--- config.mk ---
export PLATFORM = ihp-sg13g2
export DESIGN_NAME = delay_var_vld
export DESIGN_NICKNAME = d
export VERILOG_FILES = /design/src/rtl/delay_pkg.sv /design/src/rtl/delay_tap_mux.sv /design/src/rtl/delay_var_vld.sv
export SDC_FILE = /design/constraint.sdc
export NUM_CORES = 1
export LEC_CHECK = 0
export ABC_AREA = 1
export BUFFER_PORTS_ARGS = -buffer_cell sg13g2_buf_4
export CORE_MARGIN = 25
export CORE_UTILIZATION = 33
export CTS_CLUSTER_DIAMETER = 80
export DETAILED_ROUTE_END_ITERATION = 10
export HOLD_SLACK_MARGIN = 0.05
export PLACE_DENSITY = 0.49
export SETUP_SLACK_MARGIN = 0.3
export SKIP_LAST_GASP = 1
export SYNTH_ARGS = -nofsm -noshare
export SYNTH_HDL_FRONTEND = slang
export SYNTH_SLANG_ARGS = --single-unit
export TNS_END_PERCENT = 20
--- constraint.sdc ---
create_clock -name i_clk -period 1 [get_ports i_clk]
set_input_delay 0.2 -clock i_clk [delete_from_list [all_inputs] [get_ports i_clk]]
set_output_delay 0.2 -clock i_clk [all_outputs]
set_load 0.03 [all_outputs]
--- src/rtl/delay_pkg.sv ---
// Shared types and helpers for the variable-tap valid-tagged delay line.
package delay_pkg;

  typedef enum logic {
    ST_RUN    = 1'b0,
    ST_REFILL = 1'b1
  } state_e;

  // Width of a select port able to express 0..max_n.
  function automatic int unsigned sel_width(input int unsigned max_n);
    return $clog2(max_n + 1);
  endfunction

  // Map a requested delay onto the legal range 1..max_n.
  function automatic int unsigned sel_clamp(input int unsigned sel, input int unsigned max_n);
    if (sel == 0) return 1;
    if (sel > max_n) return max_n;
    return sel;
  endfunction

endpackage

--- src/rtl/delay_tap_mux.sv ---
// Combinational tap select: returns {vld, data} of stage sel-1 (sel is 1..MAX_N).
module delay_tap_mux
  import delay_pkg::*;
#(
  parameter int unsigned MAX_N = 8,
  parameter int unsigned BITS  = 8,
  parameter int unsigned SEL_W = sel_width(MAX_N)
) (
  input  logic [SEL_W-1:0]           sel,
  input  logic [MAX_N-1:0]           vld,
  input  logic [MAX_N-1:0][BITS-1:0] data,
  output logic                       vld_c,
  output logic [BITS-1:0]            q_c
);

  // Compare-based select keeps index widths independent of SEL_W.
  always_comb begin
    vld_c = 1'b0;
    q_c   = '0;
    for (int k = 0; k < int'(MAX_N); k++) begin
      if (sel == SEL_W'(k + 1)) begin
        vld_c = vld[k];
        q_c   = data[k];
      end
    end
  end

endmodule

--- src/rtl/delay_var_vld.sv ---
// Runtime-selectable delay line carrying data plus per-stage valid, with flush.
// Build option DELAY_SEL_FLUSH_EN: a delay change flushes and suppresses output until refilled.
module delay_var_vld
  import delay_pkg::*;
#(
  parameter int unsigned    MAX_N = 8,
  parameter int unsigned    BITS  = 8,
  parameter logic [BITS-1:0] INIT = '0,
  parameter int unsigned    SEL_W = sel_width(MAX_N)
) (
  input  logic             i_clk,
  input  logic             i_rst_n,
  input  logic             i_en,
  input  logic             i_flush,
  input  logic [SEL_W-1:0] i_sel,
  input  logic             i_vld,
  input  logic [BITS-1:0]  i_d,
  output logic             o_vld,
  output logic [BITS-1:0]  o_q,
  output logic             o_busy,
  output logic [SEL_W-1:0] o_occ
);

  logic [MAX_N-1:0][BITS-1:0] data_q;
  logic [MAX_N-1:0]           vld_q;
  logic [MAX_N-1:0]           vld_nxt;
  logic [SEL_W-1:0]           sel_d;
  logic [SEL_W-1:0]           sel_q;
  logic [SEL_W-1:0]           occ_q;
  logic [SEL_W-1:0]           occ_nxt;
  logic                       busy_q;
  logic                       eff_flush;
  logic                       tap_vld;

  assign sel_d = SEL_W'(sel_clamp(32'(i_sel), MAX_N));

  always_comb begin
    vld_nxt    = vld_q;
    vld_nxt[0] = i_vld;
    for (int k = 1; k < int'(MAX_N); k++) vld_nxt[k] = vld_q[k-1];
  end

  // Occupancy tracks valids entering stage 0 versus leaving the last stage.
  always_comb begin
    occ_nxt = occ_q;
    if (eff_flush) begin
      occ_nxt = '0;
    end else if (i_en) begin
      case ({i_vld, vld_q[MAX_N-1]})
        2'b10:   occ_nxt = occ_q + SEL_W'(1);
        2'b01:   occ_nxt = occ_q - SEL_W'(1);
        default: occ_nxt = occ_q;
      endcase
    end
  end

  always_ff @(posedge i_clk or negedge i_rst_n) begin
    if (!i_rst_n) begin
      data_q <= {MAX_N{INIT}};
      vld_q  <= '0;
      sel_q  <= SEL_W'(1);
      occ_q  <= '0;
      busy_q <= 1'b0;
    end else begin
      sel_q  <= sel_d;
      occ_q  <= occ_nxt;
      busy_q <= (occ_nxt != '0);
      if (i_en) begin
        data_q[0] <= i_d;
        for (int k = 1; k < int'(MAX_N); k++) data_q[k] <= data_q[k-1];
      end
      if (eff_flush) vld_q <= '0;
      else if (i_en) vld_q <= vld_nxt;
    end
  end

  delay_tap_mux #(
    .MAX_N (MAX_N),
    .BITS  (BITS),
    .SEL_W (SEL_W)
  ) u_tap (
    .sel   (sel_q),
    .vld   (vld_q),
    .data  (data_q),
    .vld_c (tap_vld),
    .q_c   (o_q)
  );

  assign o_occ  = occ_q;
  assign o_busy = busy_q;

`ifdef DELAY_SEL_FLUSH_EN
  state_e           state_q;
  state_e           state_nxt;
  logic [SEL_W-1:0] cnt_q;
  logic [SEL_W-1:0] cnt_nxt;
  logic             sel_chg;
  logic             refill_c;

  assign sel_chg = (sel_d != sel_q);

  always_ff @(posedge i_clk or negedge i_rst_n) begin
    if (!i_rst_n) begin
      state_q <= ST_RUN;
      cnt_q   <= '0;
    end else begin
      state_q <= state_nxt;
      cnt_q   <= cnt_nxt;
    end
  end

  // Refill lasts until the new depth has been traversed by enabled edges.
  always_comb begin
    state_nxt = state_q;
    cnt_nxt   = cnt_q;
    case (state_q)
      ST_RUN: begin
        if (sel_chg) begin
          state_nxt = ST_REFILL;
          cnt_nxt   = '0;
        end
      end
      ST_REFILL: begin
        if (sel_chg) begin
          cnt_nxt = '0;
        end else if (i_en) begin
          if ((cnt_q + SEL_W'(1)) >= sel_q) begin
            state_nxt = ST_RUN;
            cnt_nxt   = '0;
          end else begin
            cnt_nxt = cnt_q + SEL_W'(1);
          end
        end
      end
      default: begin
        state_nxt = ST_RUN;
        cnt_nxt   = '0;
      end
    endcase
  end

  always_comb begin
    refill_c = (state_q == ST_REFILL);
  end

  assign eff_flush = i_flush | sel_chg;
  assign o_vld     = tap_vld & ~refill_c;
`else
  assign eff_flush = i_flush;
  assign o_vld     = tap_vld;
`endif

endmodule

==> results of run 1 <==
## kinds of logic after synthesis
group,Yosys count
xor gates and xnor gates,1
AOI/OAI and AO/OA,66
muxes,52
DFF,81
buffers and inverters,37
and+or+nand+nor,72
## state kept, by name (all words and copies together), names as in the netlist
| name | flops |
|---|---|
| sel_q | 4 |
| o_occ | 4 |
| o_busy | 1 |
| data_q | 64 |
| vld_q | 8 |
## Yosys cell counts, types with 2 or more instances
cell type,count
nand3_1,9
nand2_1,18
a21oi_1,12
and2_1,3
a21oi_2,4
a22oi_1,35
nor2_1,14
inv_1,21
buf_1,11
nand2b_1,2
nand4_1,9
or2_1,2
nor2b_1,3
o21ai_1,15
nor2b_2,2
mux2_1,52
nand2_2,6
dfrbpq_1,81
## how the worst max path moves through the flow
stage | start | end
floorplan | sel_q[1] | o_q[1]
global placement | sel_q[1] | o_q[4]
detailed placement | sel_q[3] | o_q[5]
CTS | sel_q[0] | o_q[4]
global route | sel_q[0] | o_q[5]
finish | sel_q[0] | o_q[5]
## worst reg2reg max path: stages (launching register included)
cell      delay (ps)
dfrbpq_2         210
nand2_2          100
nand2_2           50
nand2_2           60
nor2b_2           70
nand2_2           70
a21oi_2           80
nand2_2           60
nand2b_2          30
nand3_1           90
nand2_1           40
## through the flow
| stage | total power (W) | TNS [ps] |
|---|---|---|
| floorplan | 0.005944 | -84.69 |
| global placement | 0.006357 | -704.8 |
| detailed placement | 0.006356 | -737.2 |
| CTS | 0.009947 | -3411 |
| global route | 0.01023 | -4269 |
| finish | 0.009869 | -3192 |
## per-layer routing
metal / GRT usage / wire length (um) / vias up
Metal1: - / - / 1379
Metal2: 0.1127 / 6278 / 1228
Metal3: 0.08173 / 5690 / 32
Metal4: 0 / 130 / 0
Metal5: 0 / 0 / -
## power groups by stage
stage          logic (W)  clock network [W]  registers, W
6_report        0.000862            0.00354       0.00546
5_1_grt         0.000951            0.00375       0.00553
4_1_cts         0.000875            0.00360       0.00547
3_5_place_dp    0.000860                  0       0.00550
3_3_place_gp    0.000855                  0       0.00550
2_1_floorplan   0.000552                  0       0.00539
## final cells by class
| cell class | count | share of cell area |
|---|---|---|
| Clock buffer | 17 | 0.08901 |
| Inverter | 23 | 0.01746 |
| Sequential cell | 81 | 0.4728 |
| Multi-Input combinational cell | 191 | 0.2744 |
| Timing Repair Buffer | 95 | 0.1366 |
| Clock inverter | 15 | 0.009698 |
## cells in the final DEF, fill, tap and decap left out, drive strengths merged
| cell type | Yosys | final |
|---|---|---|
| a21oi | 16 | 16 |
| a22oi | 35 | 35 |
| and2 | 3 | 3 |
| and3 | 1 | 1 |
| buf | 14 | 111 |
| dfrbpq | 81 | 81 |
| dlygate4sd3 | 0 | 1 |
| inv | 23 | 38 |
| mux2 | 52 | 52 |
| nand2 | 24 | 24 |
| nand2b | 3 | 3 |
| nand3 | 9 | 9 |
| nand3b | 1 | 1 |
| nand4 | 9 | 9 |
| nor2 | 14 | 14 |
| nor2b | 5 | 5 |
| nor3 | 1 | 1 |
| o21ai | 15 | 15 |
| or2 | 2 | 2 |
| xnor2 | 1 | 1 |
## repair_timing
| action | 4_1_cts | 5_1_grt |
|---|---|---|
| gates cloned | 0 | 0 |
| pin swaps | 6 | 5 |
| setup buffers | 1 | 0 |
| endpoints found under the hold margin | 4 | 1 |
| resized for setup | 7 | 3 |
| endpoints found under the setup margin | 19 | 19 |
==> key figures, run 1 <==
Timing
  – Slew HR: 0.9067
  – Final setup viols: 9
  – Slew Viols, Final: 0
  – Tmin final: 1388 ps
  – Worst-Margin Slew: 233.9 ps
  – Final hold violation count: 0
  – Max-fanout violation count: 1
  – Setup slack after layout: -387.9 ps
  – RSZ-0062 raised after global routing: true
  – Peak Freq: 0.7205 GHz
  – WHS: 39.68 ps
  – Crit share post-route: 1.388
  – Post-Route Skew: 5.874 ps

Power and ir drop
  – Pwr/cell area: 1172 nW/um2
  – Psw: 0.001775 W
  – Switching share of power: 0.1799
  – Sequential power share: 0.554
  – Lkg Pwr: 733.3 nW
  – Comb power frac: 0.087
  – VDD IR max: 0.01011 V
  – Clock power frac: 0.359
  – Pint: 0.008093 W

Drt
  – Post-DR vias/cell: 6.254
  – Via count: 2,639
  – DR pass1 iterations: 4
  – DR DRC count: 0
  – Post-DR wirelength/cell: 28.67 um
  – WL final: 12.10 mm
  – Detail Route Antenna Nets: 0
  – Iter 0 DRT Violations: 149

Cells and area
  – Final Net Count: 426
  – Diode count: 0
  – P&R area growth vs syn: 29.14%
  – # fillers: 1,101
  – Register Area: 3981 um2
  – Share of layout cells above drive strength 1: 0.2559
  – Non-Filler Instances: 422
  – Finished Cell Area: 8419 um2
  – Multi-input logic area: 2310 um2
  – Fin util: 0.4429

Worst setup path
  – Critical path endpoint category: output port
  – RR Startpoint: vld_q[7]
  – Setup CP Type: flip-flop to output port
  – Delay-heaviest family, CP: simple AND/OR/NAND/NOR gates
  – Setup crit start kind: flip-flop
  – CP arrival: 1190 ps
  – Crit-path max cell delay: 190 ps
  – R2r setup slk: 30 ps
  – Critical R2R Capture: o_busy
  – Required @ worst endpoint: 800 ps
  – Worst Reg-to-Reg Cells: 10
  – Crit path max fanout: 7
  – Worst path buffer plus inverter count: 2
  – Max stage delay cell, worst path: dfrbpq_2
  – Critical Path, Cell by Cell: nor2b_2 -> and3_1 -> buf_8 -> a22oi_1 -> nand4_1 -> buf_4
  – Worst path depth: 6

Yosys
  – Mapped Nets: 326
  – Flops & latches, synth: 81
  – Post-Syn Instances: 309
  – Most used flip-flop cell after synthesis: dfrbpq_1
  – Xor/xnor share of the synthesized area: 0.002227
  – Largest family of logic cells by synthesized area: multiplexers
  – Synth area leaders: dfrbpq_1, mux2_1, a22oi_1, o21ai_1, nand2_1
  – Post-synthesis mux area share: 0.1448
  – Share of the synthesized area in the top cell type: 0.6088
  – Library cells used by synthesis: 28
  – Sequential-to-total area share from yosys stat: 0.6088
  – Yosys top cell by area: dfrbpq_1
  – Yosys warns: 1
  – Simple-Gate Fraction of Synth Area: 0.09966
  – Compound-Gate Fraction of Synth Area: 0.1047
  – Mean Syn Cell Area: 21.10 um2
  – Cell area after synthesis: 6519 um2

Placed design
  – Post-Place Worst Slack: -92.05 ps
  – GPL Wtd Cong: 0.4697
  – Port Buf Inserts: 30
  – HPWL after detailed placement: 8.791 mm
  – Area after DPL: 7535 um2
  – Post-Place Cells: 388

GRT
  – Gr ovfl total: 0
  – GRT Util Overall: 0.04783
  – First-pass GRT wire length: 19.41 mm
  – Initial antenna violation count: 0
  – Largest net degree at the start of global routing: 17
  – Vias in the first global route: 2,896

Die
  – Core Footprint: 19,010 um2
  – Rows: 36
  – Die height: 190.6 um
  – N_taps: 0
  – Boundary pin count: 31
  – Die area: 36,310 um2
  – Starting Density: 0.3430
  – Chip width: 190.6 um

Worst hold path
  – HP Start: i_flush
  – Hold path depth: 2
  – Min-Delay Path Class: input pin to flip-flop
  – Hold Path End: o_occ[1]

Clock tree
  – Worst skew pair latency: 300 ps
  – Sink Count: 81
  – Hold Buf Count CTS: 1
  – CTS root buffer: buf_8
  – Max Buffers Root-to-Sink: 2
  – H-tree depth: 4
  – CTS tree: done
  – CTS clk-pin slew, worst paths: 30 ps
  – Total CTS buffers: 17

Outcome
  – Status: finished, violations left
  – Failing checks: fanout limit, setup timing

Run
  – Max-cap viol count: 0
No activity file was read; power rests on OpenSTA's default activity.
==> run 2: changes to the inputs <==
==> constraint.sdc (replaced) <==
create_clock -name i_clk -period 1.35 [get_ports i_clk]
set_input_delay 0.27 -clock i_clk [delete_from_list [all_inputs] [get_ports i_clk]]
set_output_delay 0.27 -clock i_clk [all_outputs]
set_load 0.02 [all_outputs]
==> run 2 against run 1 <==
Compared with the run above: the flow still finishes with violations (fanout limit, setup timing); utilization shrank 1.0 points; global-route usage shrank 0.092 points; non-clock buffer count shrank 9; register-to-register slack gained 310 ps; clock power shrank 26%; total power shrank 27%; clock skew grew 6.9 ps; die area is the same; sequential power shrank 26%; combinational power shrank 31%; flip-flop and latch count is the same; clock-buffer cell count is the same; highest routed layer unchanged.
==> key figures, run 2 (synthesized netlist as in run 1, its figures left out) <==
Clock tree
  – Total CTS buffers: 17 (unchanged)
  – CTS clk-pin slew, worst paths: 30 ps (about the same)
  – Max Buffers Root-to-Sink: 2 (unchanged)
  – H-tree depth: 4 (unchanged)
  – Hold Buf Count CTS: 0 (-1)
  – CTS tree: done
  – Sink Count: 81 (unchanged)
  – CTS root buffer: buf_8
  – Worst skew pair latency: 300 ps (about the same)

Worst setup path
  – Critical Path, Cell by Cell: nor2b_1 -> nand2_1 -> inv_2 -> buf_8 -> a22oi_1 -> nand4_1 -> buf_4
  – Delay-heaviest family, CP: simple AND/OR/NAND/NOR gates
  – CP arrival: 1160 ps (-30 ps)
  – Setup crit start kind: flip-flop
  – Crit path max fanout: 4 (-3)
  – Required @ worst endpoint: 1080 ps (+280 ps)
  – RR Startpoint: vld_q[7]
  – CP Launch Point: sel_q[1]
  – Critical path endpoint category: output port
  – Crit-path max cell delay: 190 ps (about the same)
  – Setup CP Type: flip-flop to output port
  – Worst path buffer plus inverter count: 3 (+1)
  – Max stage delay cell, worst path: dfrbpq_2

Cells and area
  – Top reg by flops: data_q
  – Max reg flops: 64 (unchanged)
  – Commonest cells after routing, fill and taps aside: dfrbpq_1, mux2_1, buf_1, a22oi_1, buf_4
  – Diode count: 0 (unchanged)
  – Final Net Count: 417 (-2.1%)
  – Commonest non-fill, non-tap cell in the layout: dfrbpq_1
  – Regs by FF count: data_q (64), vld_q (8)
  – Share of layout cells above drive strength 1: 0.2276 (-0.02832)
  – P&R area growth vs syn: 26.19%

Timing
  – Peak Freq: 0.7000 GHz
  – Max-fanout violation count: 1 (unchanged)
  – Post-Route Skew: 12.72 ps (+6.850 ps)
  – Slew Viols, Final: 0 (unchanged)
  – RSZ-0062 raised after global routing: true
  – Slew HR: 0.9089 (+0.002136)
  – Final hold violation count: 0 (unchanged)
  – Tmin final: 1428 ps
  – Worst-Margin Slew: 228.5 ps (-5.355 ps)
  – Setup slack after layout: -78.49 ps (+309.4 ps)
  – Crit share post-route: 1.058
  – Final setup viols: 9 (unchanged)

Drt
  – WL final: 11.97 mm (-1.1%)
  – Post-DR vias/cell: 6.232 (-0.34%)
  – DR pass1 iterations: 4 (unchanged)
  – Iter 0 DRT Violations: 108 (-28%)
  – Detail Route Antenna Nets: 0 (unchanged)
  – Via count: 2,574 (-2.5%)
  – DR DRC count: 0 (unchanged)
  – Post-DR wirelength/cell: 28.98 um (+1.1%)

Placed design
  – Post-Place Worst Slack: 99.65 ps (+191.7 ps)
  – Port Buf Inserts: 30 (unchanged)
  – HPWL after detailed placement: 8.785 mm (about the same)
  – GPL Wtd Cong: 0.4701 (about the same)

Power and ir drop
  – Psw: 0.001273 W (-28%)
  – Sequential power share: 0.558 (+0.004)
  – Lkg Pwr: 740.2 nW (+0.95%)
  – Clock power frac: 0.360 (about the same)
  – VDD IR max: 0.01337 V (+32%)
  – Pwr/cell area: 881.1 nW/um2 (-25%)
  – Comb power frac: 0.082 (-0.005)
  – Overall power: 0.007248 W (-27%)
  – Switching share of power: 0.1756 (-0.004211)
  – Pint: 0.005974 W (-26%)

GRT
  – Initial antenna violation count: 0 (unchanged)
  – GRT Util Overall: 0.04692 (-0.0009152)
  – First-pass GRT wire length: 19.07 mm (-1.8%)
  – Largest net degree at the start of global routing: 17 (unchanged)
  – Vias in the first global route: 2,868 (-0.97%)
  – Gr ovfl total: 0 (unchanged)

Die
  – Starting Density: 0.3430 (unchanged)
  – Boundary pin count: 31 (unchanged)
  – N_taps: 0 (unchanged)
  – Rows: 36 (unchanged)
  – Die area: 36,310 um2 (unchanged)
  – Chip width: 190.6 um (unchanged)
  – Core Footprint: 19,010 um2 (unchanged)
  – Die height: 190.6 um (unchanged)

Worst hold path
  – HP Start: i_sel[3]
  – Min-Delay Path Class: input pin to flip-flop

Outcome
  – Failing checks: fanout limit, setup timing
  – Status: finished, violations left

Run
  – Max-cap viol count: 0 (unchanged)
==> run 2: cell count changes in the layout (fill, tap and decap cells not counted), moves of 2 or more <==
cell,previous run,this run
dfrbpq_1,74,77
dfrbpq_2,7,4
inv_4,0,3
buf_4,37,34
inv_2,5,3
buf_8,11,6
==> run 2: cell type report <==
class,count,area (um2)
multi-input cells,191,2301
inverters,23,147.0
clock inverters,15,81.65
clock buffers,17,749.3
flip-flops and latches,81,3975
fillers,1114,10780
repair buffers,86,972.5
==> run 2: worst reg2reg max path: cells and delay by family, from the launching register on <==
kind | cells | stage delay [ps]
XOR/XNOR | 1 | 160
AND/OR/NAND/NOR | 6 | 440
AO/OA/AOI/OAI | 1 | 80
flip-flops | 1 | 230
==> run 2: per-layer routing <==
layer,vias up,part of all wire,track usage,wire [um]
Metal1,1365,-,-,-
Metal4,0,0.0046,0,55
Metal3,17,0.47,0.08011,5619
Metal2,1192,0.53,0.1107,6295
Metal5,-,0,0,0
==> run 2: what timing repair did <==
item	CTS	global route
gates resized for setup	20	8
endpoints found under the setup margin	9	11
pin swaps	4	6
setup buffers	8	3
==> run 2: path summary, 6_finish.rpt <==
check                             endpoint  slack (ps)  cells after the start
min in group asynchronous       data_q[32]         240                      2
max in group asynchronous       data_q[44]         760                      3
worst min register to register  data_q[50]         290                      2
worst max register to register      o_busy         340                      8
worst max-delay path                o_q[5]         -80                      7
worst min-delay path              sel_q[3]          80                      1
==> run 2: power groups by stage <==
| stage | registers [W] | logic (W) | clock network, W |
|---|---|---|---|
| floorplan | 0.00399 | 0.000381 | 0 |
| global placement | 0.00408 | 0.000582 | 0 |
| detailed placement | 0.00407 | 0.000584 | 0 |
| CTS | 0.00405 | 0.000602 | 0.00265 |
| global route | 0.00410 | 0.000664 | 0.00276 |
| finish | 0.00405 | 0.000595 | 0.00261 |
==> run 2: per-stage QoR <==
stage	std cells	hold slack [ps]	TNS (ps)	area [um2]	utilization
2_1_floorplan	309	272.3	0	6519	-
3_3_place_gp	370	291.3	0	7205	0.3791
3_5_place_dp	370	289.8	0	7205	0.3791
4_1_cts	410	66.68	-759.8	8150	0.4288
5_1_grt	413	63.05	-1297	8226	0.4328
6_report	413	80.42	-571.1	8226	0.4328
==> run 3: changes to the inputs <==
- BUFFER_PORTS_ARGS: -buffer_cell sg13g2_buf_4 -> default
- CELL_PAD_IN_SITES_DETAIL_PLACEMENT: default -> 1
- CELL_PAD_IN_SITES_GLOBAL_PLACEMENT: default -> 1
- CTS_CLUSTER_SIZE: default -> 5
- DONT_BUFFER_PORTS: default -> 1
- PLACE_DENSITY: 0.49 -> 0.55
==> run 3 against run 2 <==
Compared with the run above: the flow still finishes with violations (fanout limit, setup timing); total power down 1.8%; clock skew down 2.1 ps; combinational power down 23%; worst hold slack worse by 7.4 ps; die area unchanged.
==> key figures, run 3 (synthesized netlist as in run 1, its figures left out) <==
Outcome
  – Status: finished, violations left
  – Failing checks: fanout limit, setup timing

Clock tree
  – CTS root buffer: buf_8
  – Worst skew pair latency: 300 ps (about the same)
  – CTS tree: done
  – Total CTS buffers: 17 (unchanged)
  – H-tree depth: 4 (unchanged)
  – Sink Count: 81 (unchanged)
  – Max Buffers Root-to-Sink: 2 (unchanged)
  – CTS clk-pin slew, worst paths: 30 ps (about the same)

Worst setup path
  – Critical path endpoint category: output port
  – Required @ worst endpoint: 1080 ps (about the same)
  – Setup crit start kind: flip-flop
  – CP arrival: 1190 ps (+30 ps)
  – Crit path max fanout: 4 (unchanged)
  – Setup CP Type: flip-flop to output port

Die
  – Die area: 36,310 um2 (unchanged)
  – Starting Density: 0.3430 (unchanged)
  – Die height: 190.6 um (unchanged)
  – N_taps: 0 (unchanged)
  – Chip width: 190.6 um (unchanged)
  – Rows: 36 (unchanged)
  – Boundary pin count: 31 (unchanged)
  – Core Footprint: 19,010 um2 (unchanged)

Power and ir drop
  – Clock power frac: 0.367 (+0.007)
  – Switching share of power: 0.1695 (-0.006106)
  – Pint: 0.005909 W (-1.1%)
  – VDD IR max: 0.01021 V (-24%)
  – Lkg Pwr: 748.5 nW (+1.1%)
  – Sequential power share: 0.569 (+0.011)
  – Psw: 0.001206 W (-5.2%)
  – Comb power frac: 0.064 (-0.018)
  – Pwr/cell area: 939.2 nW/um2 (+6.6%)

Worst hold path
  – Min-Delay Path Class: input pin to flip-flop

Timing
  – RSZ-0062 raised after global routing: true
  – Slew HR: 0.9288 (+0.01999)
  – Setup slack after layout: -109.8 ps (-31.30 ps)
  – Final hold violation count: 0 (unchanged)
  – Slew Viols, Final: 0 (unchanged)
  – Final setup viols: 9 (unchanged)
  – Peak Freq: 0.6850 GHz (-2.1%)
  – Crit share post-route: 1.081 (+0.02318)
  – Post-Route Skew: 10.64 ps (-2.087 ps)
  – Tmin final: 1460 ps (+31.30 ps)
  – Worst-Margin Slew: 178.4 ps (-50.11 ps)
  – Max-fanout violation count: 1 (unchanged)

Cells and area
  – Register Area: 3974 um2 (about the same)
  – # fillers: 1,219 (+9.4%)
  – Final Net Count: 357 (-14%)
  – Max reg flops: 64 (unchanged)
  – Commonest non-fill, non-tap cell in the layout: dfrbpq_1
  – Regs by FF count: data_q (64), vld_q (8)
  – Multi-input logic area: 2306 um2 (+0.24%)
  – Top reg by flops: data_q
  – Finished Cell Area: 7577 um2 (-7.9%)
  – Commonest cells after routing, fill and taps aside: dfrbpq_1, mux2_1, a22oi_1, inv_1, nand2_1
  – Share of layout cells above drive strength 1: 0.1813 (-0.04630)
  – P&R area growth vs syn: 16.23%
  – Diode count: 0 (unchanged)

Run
  – Max-cap viol count: 0 (unchanged)

GRT
  – First-pass GRT wire length: 18.55 mm (-2.7%)
  – Vias in the first global route: 2,695 (-6.0%)
  – Initial antenna violation count: 0 (unchanged)
  – Gr ovfl total: 0 (unchanged)
  – Largest net degree at the start of global routing: 90 (+73)
  – GRT Util Overall: 0.04555 (-0.001373)

Placed design
  – Post-Place Worst Slack: 52.63 ps (-47.02 ps)
  – Port Buf Inserts: 0 (-100%)
  – Area after DPL: 6599 um2 (-8.4%)
  – HPWL after detailed placement: 7.642 mm (-13%)
  – GPL Wtd Cong: 0.4735 (+0.72%)

Drt
  – DR DRC count: 0 (unchanged)
  – Detail Route Antenna Nets: 0 (unchanged)
  – WL final: 11.75 mm (-1.8%)
  – WL Metal2: 6.353 mm (+0.92%)
  – Via count: 2,424 (-5.8%)
  – Iter 0 DRT Violations: 97 (-10%)
  – Metal3 wire length: 5.356 mm (-4.7%)
  – Wire length on Metal4: 44 um (-20%)
  – Post-DR wirelength/cell: 33.30 um (+15%)
  – DR pass1 iterations: 4 (unchanged)
  – DR top layer: Metal4
  – Post-DR vias/cell: 6.867 (+10%)
-- run 3: cell count changes in the layout (fill, tap and decap cells not counted), moves of 2 or more --
| cell | previous run | this run |
|---|---|---|
| buf_1 | 36 | 6 |
| buf_4 | 34 | 0 |
| dlygate4sd3_1 | 0 | 2 |
| inv_2 | 3 | 5 |
| inv_4 | 3 | 1 |
-- run 3: final cells by class --
cell class | instances | share of cell area
clock buffer | 17 | 0.09890
clock inverter | 15 | 0.01078
inverter | 23 | 0.01844
multi-input combinational | 191 | 0.3044
sequential | 81 | 0.5244
timing repair buffer | 26 | 0.04310
-- run 3: path summary, 6_finish.rpt --
check	slack, ps	start	end	cells past startpoint
setup / recovery	-110	sel_q[0]	o_q[6]	6
hold / removal	70	i_en	data_q[58]	1
setup reg to reg	270	o_occ[1]	o_busy	10
hold reg to reg	300	data_q[41]	data_q[49]	2
max in group asynchronous	1190	i_rst_n	data_q[56]	0
min in group asynchronous	80	i_rst_n	o_occ[0]	0
-- run 3: power by group through the flow --
stage,clock [W],combinational [W],sequential [W]
after floorplan,0,0.000381,0.00399
after global placement,0,0.000425,0.00407
after detailed placement,0,0.000435,0.00407
after CTS,0.00267,0.000461,0.00405
after global routing,0.00277,0.000506,0.00409
final,0.00261,0.000456,0.00405
-- run 3: critical path: stages (launching register included) --
cell	delay [ps]
dfrbpq_2	200
nand2_1	100
nor3_2	150
buf_2	160
a22oi_1	90
nand4_1	80
buf_2	110
-- run 3: stage by stage --
step	total power (W)	setup TNS, ps	instances	hold slack [ps]	utilization
2_1_floorplan	0.004369	0	309	272.3	-
3_3_place_gp	0.004496	0	315	292.0	0.3472
3_5_place_dp	0.004503	0	315	296.3	0.3472
4_1_cts	0.007183	-925.6	353	73.73	0.3979
5_1_grt	0.007365	-1546	353	59.71	0.3986
6_report	0.007116	-588.5	353	73.03	0.3986
-- run 3: metal layers --
metal,GRT usage,vias up
Metal1,-,1248
Metal2,0.1081,1171
Metal3,0.07725,5
Metal4,0,0
Metal5,0,-
-- run 3: what timing repair did --
| item | CTS | global route |
|---|---|---|
| resized for setup | 24 | 4 |
| hold endpoints to repair | 4 | 0 |
| setup endpoints to repair | 11 | 12 |
| pin swaps | 5 | 5 |
| hold buffers | 2 | 0 |
| setup buffers | 4 | 0 |
